===== config.mk =====
export PLATFORM = asap7
export DESIGN_NAME = ibex_mem_responder
export DESIGN_NICKNAME = d
export VERILOG_FILES = /design/src/rtl/ibex_mem_responder.sv
export SDC_FILE = /design/constraint.sdc
export NUM_CORES = 1
export LEC_CHECK = 0
export BUFFER_PORTS_ARGS = -buffer_cell BUFx4_ASAP7_75t_R
export CAP_MARGIN = 20
export CORE_MARGIN = 1
export CORE_UTILIZATION = 36
export CORNER = BC
export DETAILED_ROUTE_END_ITERATION = 8
export GPL_ROUTABILITY_DRIVEN = 0
export MAX_ROUTING_LAYER = M5
export PLACE_DENSITY = 0.95
export SLEW_MARGIN = 20
export SYNTH_ARGS = -nofsm -noshare
export SYNTH_HDL_FRONTEND = slang
export SYNTH_SLANG_ARGS = --single-unit

===== constraint.sdc =====
# times in ps, capacitances in fF
create_clock -name clk_sys -period 280 [get_ports clk_sys]
set_input_delay 42 -clock clk_sys [delete_from_list [all_inputs] [get_ports clk_sys]]
set_output_delay 42 -clock clk_sys [all_outputs]
set_load 2 [all_outputs]

===== src/rtl/ibex_mem_responder.sv =====
// Responder for the Ibex instruction and data memory interfaces.
// Arbitrates both initiator ports onto one single-port RAM with 1-cycle read
// latency. Requests outside the RAM window are granted and answered with an
// error. Optional grant wait states are supported, and each response is routed
// back to the port that issued it.
module ibex_mem_responder #(
    parameter logic [31:0] MEM_START = 32'h0000_0000,
    parameter int unsigned MEM_SIZE  = 64 * 1024,
    parameter int unsigned GNT_WAIT  = 0
) (
    input  logic        clk_sys,
    input  logic        rst_sys_n,

    input  logic        instr_req,
    input  logic [31:0] instr_addr,
    output logic        instr_gnt,
    output logic        instr_rvalid,
    output logic [31:0] instr_rdata,
    output logic        instr_err,

    input  logic        data_req,
    input  logic        data_we,
    input  logic [3:0]  data_be,
    input  logic [31:0] data_addr,
    input  logic [31:0] data_wdata,
    output logic        data_gnt,
    output logic        data_rvalid,
    output logic [31:0] data_rdata,
    output logic        data_err,

    output logic        mem_req,
    output logic        mem_we,
    output logic [3:0]  mem_be,
    output logic [31:0] mem_addr,
    output logic [31:0] mem_wdata,
    input  logic [31:0] mem_rdata,

    output logic        proto_err
);

    localparam logic [31:0] ADDR_MASK   = ~(32'(MEM_SIZE) - 32'd1);
    localparam logic [3:0]  WAIT_CYCLES = 4'(GNT_WAIT);

    typedef enum logic { ST_IDLE, ST_WAIT } state_e;
    typedef enum logic { PORT_INSTR, PORT_DATA } port_e;

    state_e      state_q, state_d;
    logic [3:0]  wait_cnt_q, wait_cnt_d;
    port_e       owner_q, owner_d;
    port_e       last_gnt_q;
    logic        proto_err_q, proto_err_d;

    port_e       pick;
    port_e       gnt_port;
    logic        grant;
    logic        owner_req;

    logic        sel_we;
    logic [3:0]  sel_be;
    logic [31:0] sel_addr;
    logic [31:0] sel_wdata;
    logic        in_range;

    logic        rsp_valid_q;
    port_e       rsp_port_q;
    logic        rsp_err_q;
    logic        rsp_we_q;
    logic        rsp_load_ok;

    // Arbitration FSM: choose the owner, count wait states, and detect dropped requests.
    always_comb begin
        state_d     = state_q;
        wait_cnt_d  = wait_cnt_q;
        owner_d     = owner_q;
        proto_err_d = proto_err_q;
        grant       = 1'b0;
        gnt_port    = owner_q;
        owner_req   = (owner_q == PORT_INSTR) ? instr_req : data_req;

        if (instr_req && data_req) begin
            pick = (last_gnt_q == PORT_DATA) ? PORT_INSTR : PORT_DATA;
        end else begin
            pick = instr_req ? PORT_INSTR : PORT_DATA;
        end

        unique case (state_q)
            ST_IDLE: begin
                if (instr_req || data_req) begin
                    if (WAIT_CYCLES == 4'd0) begin
                        grant    = 1'b1;
                        gnt_port = pick;
                    end else begin
                        state_d    = ST_WAIT;
                        wait_cnt_d = 4'd1;
                        owner_d    = pick;
                    end
                end
            end
            ST_WAIT: begin
                if (!owner_req) begin
                    proto_err_d = 1'b1;
                    state_d     = ST_IDLE;
                    wait_cnt_d  = '0;
                end else if (wait_cnt_q == WAIT_CYCLES) begin
                    grant      = 1'b1;
                    state_d    = ST_IDLE;
                    wait_cnt_d = '0;
                end else begin
                    wait_cnt_d = wait_cnt_q + 4'd1;
                end
            end
            default: begin
                state_d    = ST_IDLE;
                wait_cnt_d = '0;
            end
        endcase

        // The combinational grant must not leak out while reset is held.
        if (!rst_sys_n) begin
            grant = 1'b0;
        end
    end

    // Request mux and RAM-side strobes; mem_* stay quiet unless a grant is issued.
    always_comb begin
        if (gnt_port == PORT_INSTR) begin
            sel_we    = 1'b0;
            sel_be    = 4'hF;
            sel_addr  = instr_addr;
            sel_wdata = '0;
        end else begin
            sel_we    = data_we;
            sel_be    = data_be;
            sel_addr  = data_addr;
            sel_wdata = data_wdata;
        end

        in_range  = (sel_addr & ADDR_MASK) == MEM_START;

        instr_gnt = grant && (gnt_port == PORT_INSTR);
        data_gnt  = grant && (gnt_port == PORT_DATA);

        mem_req   = 1'b0;
        mem_we    = 1'b0;
        mem_be    = '0;
        mem_addr  = '0;
        mem_wdata = '0;
        if (grant) begin
            mem_req   = in_range;
            mem_we    = sel_we;
            mem_be    = sel_be;
            mem_addr  = sel_addr;
            mem_wdata = sel_wdata;
        end
    end

    // Arbitration state, fairness pointer, and sticky protocol error.
    always_ff @(posedge clk_sys or negedge rst_sys_n) begin
        if (!rst_sys_n) begin
            state_q     <= ST_IDLE;
            wait_cnt_q  <= '0;
            owner_q     <= PORT_INSTR;
            last_gnt_q  <= PORT_DATA;
            proto_err_q <= 1'b0;
        end else begin
            state_q     <= state_d;
            wait_cnt_q  <= wait_cnt_d;
            owner_q     <= owner_d;
            proto_err_q <= proto_err_d;
            if (grant) begin
                last_gnt_q <= gnt_port;
            end
        end
    end

    // One-entry response stage, overwritten on every grant and emptied otherwise.
    always_ff @(posedge clk_sys or negedge rst_sys_n) begin
        if (!rst_sys_n) begin
            rsp_valid_q <= 1'b0;
            rsp_port_q  <= PORT_INSTR;
            rsp_err_q   <= 1'b0;
            rsp_we_q    <= 1'b0;
        end else begin
            rsp_valid_q <= grant;
            if (grant) begin
                rsp_port_q <= gnt_port;
                rsp_err_q  <= ~in_range;
                rsp_we_q   <= sel_we;
            end
        end
    end

    // Route the response to its issuing port; only good loads return RAM data.
    always_comb begin
        rsp_load_ok  = rsp_valid_q && !rsp_err_q && !rsp_we_q;
        instr_rvalid = rsp_valid_q && (rsp_port_q == PORT_INSTR);
        data_rvalid  = rsp_valid_q && (rsp_port_q == PORT_DATA);
        instr_err    = instr_rvalid && rsp_err_q;
        data_err     = data_rvalid && rsp_err_q;
        instr_rdata  = (instr_rvalid && rsp_load_ok) ? mem_rdata : '0;
        data_rdata   = (data_rvalid && rsp_load_ok) ? mem_rdata : '0;
        proto_err    = proto_err_q;
    end

endmodule


==> results of run 1 <==
## per-layer routing
metal  part of all wire  vias up  wire length, um
M1                    -     1519                -
M2                 0.32     1912              449
M3                 0.44      405              629
M4                 0.15      150              215
M5                0.089        0              126
M6                    0        0                0
M7                    0        -                0
## area by class of cell
| cell class | instances | share of cell area |
|---|---|---|
| sequential | 11 | 0.0692 |
| tap | 64 | 0.0310 |
| multi-input combinational | 241 | 0.373 |
| tie | 11 | 0.00798 |
| clock buffer | 4 | 0.00484 |
| inverter | 11 | 0.00847 |
| timing repair buffer | 298 | 0.506 |
## power by group through the flow
stage,clock (W),combinational (W),sequential (W)
after global routing,0.0000401,0.000244,0.0000455
final,0.0000384,0.000236,0.0000453
after detailed placement,0,0.000218,0.0000483
after floorplan,0,0.000105,0.0000462
after global placement,0,0.000216,0.0000480
after CTS,0.0000381,0.000228,0.0000453
## cell usage in the layout, fill, tap and decap left out
master / count
NAND2x1: 2
OR3x1: 3
AND3x1: 37
BUFx3: 15
BUFx4f: 3
OA211x2: 8
OR2x2: 1
OAI21x1: 7
AO21x2: 1
BUFx10: 1
INVx2: 2
INVx1: 9
BUFx2: 4
AO21x1: 37
AND4x1: 1
AND2x4: 11
DFFASRHQNx1: 11
TIEHIx1: 11
OR4x1: 6
OA21x2: 7
OA22x2: 1
BUFx6f: 3
OR5x1: 1
AND2x2: 115
BUFx4: 276
NOR2x1: 3
## metrics by stage
step	util	cell area (um^2)	setup slack, ps	power (W)
2_1_floorplan	-	29.3	31.0	0.000151
5_1_grt	0.783	60.3	-4.00	0.000329
6_report	0.783	60.3	1.04	0.000320
3_3_place_gp	0.755	58.1	5.62	0.000264
4_1_cts	0.771	59.4	2.40	0.000311
3_5_place_dp	0.755	58.1	-1.80	0.000266
## kinds of logic (layout without fill, tap and decap cells)
family | after synthesis | after routing
buffers and inverters | 40 | 313
other | 1 | 11
flip-flops | 11 | 11
AO/OA/AOI/OAI | 61 | 61
AND/OR/NAND/NOR | 179 | 180
## flip-flops by register name, summed over array words and instances, names as in the netlist
name,flops
rsp_we_q,1
wait_cnt_q,4
rsp_valid_q,1
proto_err,1
last_gnt_q,1
rsp_err_q,1
state_q,1
rsp_port_q,1
## worst max-delay path: cells and delay by family, from the launching register on
kind,cells,cell delay (ps)
AO/OA/AOI/OAI,2,44
buffers and inverters,1,15
flip-flops,1,52
AND/OR/NAND/NOR,4,94
## final timing paths
check                                        from                         to  slack [ps]  cells past startpoint
min reg2reg                rsp_port_q$_DFFE_PN0P_     rsp_port_q$_DFFE_PN0P_          46                      1
max in group asynchronous               rst_sys_n     last_gnt_q$_DFFE_PN1P_         247                      1
max reg2reg                     state_q$_DFF_PN0_      rsp_err_q$_DFFE_PN0P_          74                      7
min                                     rst_sys_n  wait_cnt_q[1]$_DFFE_PN0P_          11                      1
min in group clk_sys                    instr_req          state_q$_DFF_PN0_          37                      2
max                             state_q$_DFF_PN0_                    mem_req           1                      7
## timing repair
item	in CTS	in global routing
cloned	1	1
resized for setup	2	17
pin swaps	3	6
setup buffers	8	1
setup endpoints to repair	20	58
==> impl_results.md, run 1 <==
* Status: finished clean
* Area of the multi-input gates at 22.5 um^2
* Core area at 77.0 um^2
* Min-Delay Path Class: in -> async
* Hpwl dp at 1210 um
* Fill cells at 395
* CTS tree: done
* Num rows at 32
* Post-synthesis compound-gate area fraction at 0.206
* CTS Hold Buffers Added at 0
* Slowest CP cell: DFFASRHQNx1
* Overflow left after global routing at 0
* Avg WL per Cell at 2.22 um
* Cell accounting for the most synthesized area: AND2x2
* Worst Setup End Kind: primary output
* Initial DRC count at 132
* Grt M3 use at 0.269
* Largest family of logic cells by synthesized area: simple AND/OR/NAND/NOR gates
* Final min period at 279 ps
* Number of max-cap violations at 0
* Die X-Extent at 11.0 um
* Layout Skew at 1.56 ps
* Reg area at 4.17 um^2
* Peak supply drop at 1.70 mV
* WP data required at 238 ps
* Setup Viol. Count Final at 0
* Clk network pwr share at 0.120
* Pin count of the biggest net entering global routing at 58
* WL final at 1420 um
* Adder-cell share of the synthesized area at 0
* Seq/Total Area, Yosys at 0.145
* Reg clk slew, reported paths at 14 ps
* First-pass GRT wire length at 2090 um
* Largest cells by area after synthesis: AND2x2 38%, DFFASRHQNx1 14%, AND3x1 11%
* Router iterations before antenna repair at 4
* Placed cells at 625
* Antenna viol nets, final at 0
* Combinational power share at 0.738
* Initial cell density of the core at 0.375
* Slew Limit Fails at 0
* IO buf count at 277
* CTS Buf Count at 3
* Cell with the most instances after synthesis: AND2x2
* Vias in the first global route at 3787
* DR vias at 3986
* TNS Setup at 0 ps
* Top_reg_cell synth: DFFASRHQNx1
* Post-synthesis xor/xnor area fraction at 0
* Share of the synthesized area in the top cell type at 0.376
* Synthesis warning total at 1
* Clock sinks at 11
* ANT cells at 0
* Simple-gate share of the synthesized area at 0.549
* Maximum clock rate at 3580 MHz
* Vias per cell at 6.23
* Die area at 120 um^2
* LEAKAGE at 46.3 nW
* CP arrival at 237 ps
* Period utilisation layout at 0.996
* H-Tree Depth at 1
* Synthesized flop and latch total at 11
* Power density over the cells at 5300 nW/um^2
* Cell Chain, Critical Path: AND2x4, OA211x2, AO21x1, OR4x1, OR5x1, NOR2x1, BUFx4f
* Clock Path Buffers at 2
* Top Ports at 278
* Tightest Pin Transition at 54.5 ps
* Kind of critical path: reg -> out
* Critical-path maximum fanout at 6
* # DRC at 0
* Share of post-route cells with drive strength above 1 at 0.778
* Fraction of registers with async set/reset at 1.00
* Largest stage delay on the critical path at 52 ps
* Switch Pwr at 0.000108 W
* GR Layer Usage M2 at 0.260
* Netlist cell types at 23
* Synth cell count leaders: 124 x AND2x2, 37 x AND3x1, 37 x AO21x1
* Rel. slew slack at 0.830
* Gr busiest metal: M3
* Fin. Hold Viols at 0
* Clock root cell: BUFx2
* Synth-to-Final Area Change at 109%
* Die Span Y at 11.0 um
* Synth Instances at 292
* Finished Layout Cells at 640
* Worst hold margin at 11.4 ps
* Global-route usage over all layers at 0.179
* Synthesized area per cell at 0.0988 um^2
* Switching Share at 0.337
* Seq pwr share at 0.142
* Latest clock arrival within the worst-skew pair at 30 ps
* Final net count at 714
* P_int at 0.000212 W
* RSZ-0062 raised after global routing: yes
* CP startpoint kind: register
* GR Util M4 at 0.0784
* Mapped Area at 28.9 um^2
Note: power is estimated with default switching activity, not from simulation.
==> inputs of run 2 (changes only) <==
- CORE_ASPECT_RATIO: default -> 1.1
==> impl_results.md, run 2 (synthesis results as in run 1) <==
* Status: finished with violations
* Failing checks: setup timing
* Reg clk slew, reported paths at 15 ps
* ANT cells at 0
* Latest clock arrival within the worst-skew pair at 29 ps
* Maximum clock rate at 3460 MHz
* TNS Setup at -196 ps
* Fin. Hold Viols at 0
* Final Util at 0.762
* CTS Hold Buffers Added at 0
* Commonest cells after routing, fill and taps aside: 276 x BUFx4, 123 x AND2x2, 37 x AO21x1, 37 x AND3x1
* Num rows at 34
* R2r setup slk at 77 ps
* Period utilisation layout at 1.03
* First-pass GRT wire length at 1970 um
* Cell area after layout at 59.3 um^2
* LEAKAGE at 45.2 nW
* Peak supply drop at 1.57 mV
* Pin count of the biggest net entering global routing at 57
* Fill cells at 396
* RSZ-0062 raised after global routing: yes
* H-Tree Depth at 1
* Synth-to-Final Area Change at 106%
* FF-to-FF Start: state_q$_DFF_PN0_
* Die X-Extent at 10.5 um
* Initial cell density of the core at 0.371
* Layout Skew at 1.77 ps
* Place WS at 7.83 ps
* Die Span Y at 11.4 um
* Slew Limit Fails at 0
* Vias in the first global route at 3763
* CTS Buf Count at 3
* Kind of critical path: reg -> out
* Setup Viol. Count Final at 33
* Global-route usage over all layers at 0.169
* Core area at 77.8 um^2
* Critical-path maximum fanout at 56
* CTS tree: done
* Vias per cell at 6.10
* Worst setup margin at -8.81 ps
* Initial DRC count at 113
* Die area at 120 um^2
* Min-Delay Path Class: in -> async
* Tightest Pin Transition at 82.7 ps
* # DRC at 0
* Worst R2R End: rsp_err_q$_DFFE_PN0P_
* Top reg by flops: wait_cnt_q
* Overflow left after global routing at 0
* Hpwl dp at 1180 um
* CP startpoint kind: register
* Antenna viol nets, final at 0
* Final net count at 708
* Worst Setup End Kind: primary output
* Final min period at 289 ps
* Avg WL per Cell at 2.11 um
* WP data required at 238 ps
* WL final at 1350 um
* Number of max-cap violations at 0
* R2R cell count at 6
* Largest register FFs at 4
* Area of the multi-input gates at 22.1 um^2
* Clock root cell: BUFx2
* Clock Path Buffers at 2
* DR vias at 3892
* CP arrival at 247 ps
* Router iterations before antenna repair at 3
* Clock sinks at 11
* Reg area at 4.17 um^2
* Top Ports at 278
* Placed Area at 58.2 um^2
* CP startpoint: state_q$_DFF_PN0_
* IO buf count at 277
* Most common cell after layout, fill and taps aside: BUFx4
* Share of post-route cells with drive strength above 1 at 0.772
* Rel. slew slack at 0.741
* Power density over the cells at 5250 nW/um^2
## run 2: changes by cell type in the layout (fill, tap and decap cells not counted), sizes merged
cell,delta
OAI21,+1
BUF,-7
## run 2: worst max-delay path, stage by stage (launching register included)
cell         delay (ps)
DFFASRHQNx1          51
AND2x4               24
BUFx3                14
OAI21x1               9
OR2x2                18
INVx1                10
BUFx10               21
AND2x2               29
BUFx4                19
## run 2: worst max path at each step
stage | to | slack [ps] | cells past startpoint
global placement | mem_req | 11 | 8
CTS | mem_req | 4 | 7
finish | mem_addr[10] | -9 | 8
detailed placement | mem_req | 8 | 8
floorplan | mem_req | 31 | 7
global route | mem_req | -1 | 7
## run 2: stage by stage
| stage | instances | hold slack [ps] | total power, W |
|---|---|---|---|
| 2_1_floorplan | 302 | 16.2 | 0.000151 |
| 3_3_place_gp | 629 | 44.6 | 0.000263 |
| 3_5_place_dp | 629 | 45.7 | 0.000266 |
| 4_1_cts | 638 | 11.8 | 0.000310 |
| 5_1_grt | 638 | 11.0 | 0.000322 |
| 6_report | 638 | 11.4 | 0.000311 |
## run 2: repair_timing
item | CTS | global route
cloned | 2 | 0
pin swaps | 2 | 3
gates resized for setup | 1 | 6
endpoints found under the setup margin | 2 | 46
setup buffers | 3 | 0
## run 2: power breakdown
| part | switching (W) | internal [W] |
|---|---|---|
| clock network | 0.0000194 | 0.0000189 |
| logic | 0.0000829 | 0.000145 |
| registers | 0.00000249 | 0.0000428 |
| total | 0.000105 | 0.000206 |
## run 2: layout make-up
type | count | share of cell area
inverter | 11 | 0.00835
sequential | 11 | 0.0703
multi-input combinational | 242 | 0.373
timing repair buffer | 291 | 0.502
clock buffer | 4 | 0.00491
tap | 68 | 0.0334
tie | 11 | 0.00811
## run 2: layer usage
metal / routed length (um) / global-route usage
M6: 0 / -
M5: 159 / 0.0661
M2: 418 / 0.257
M4: 186 / 0.0592
M3: 583 / 0.253
M7: 0 / -
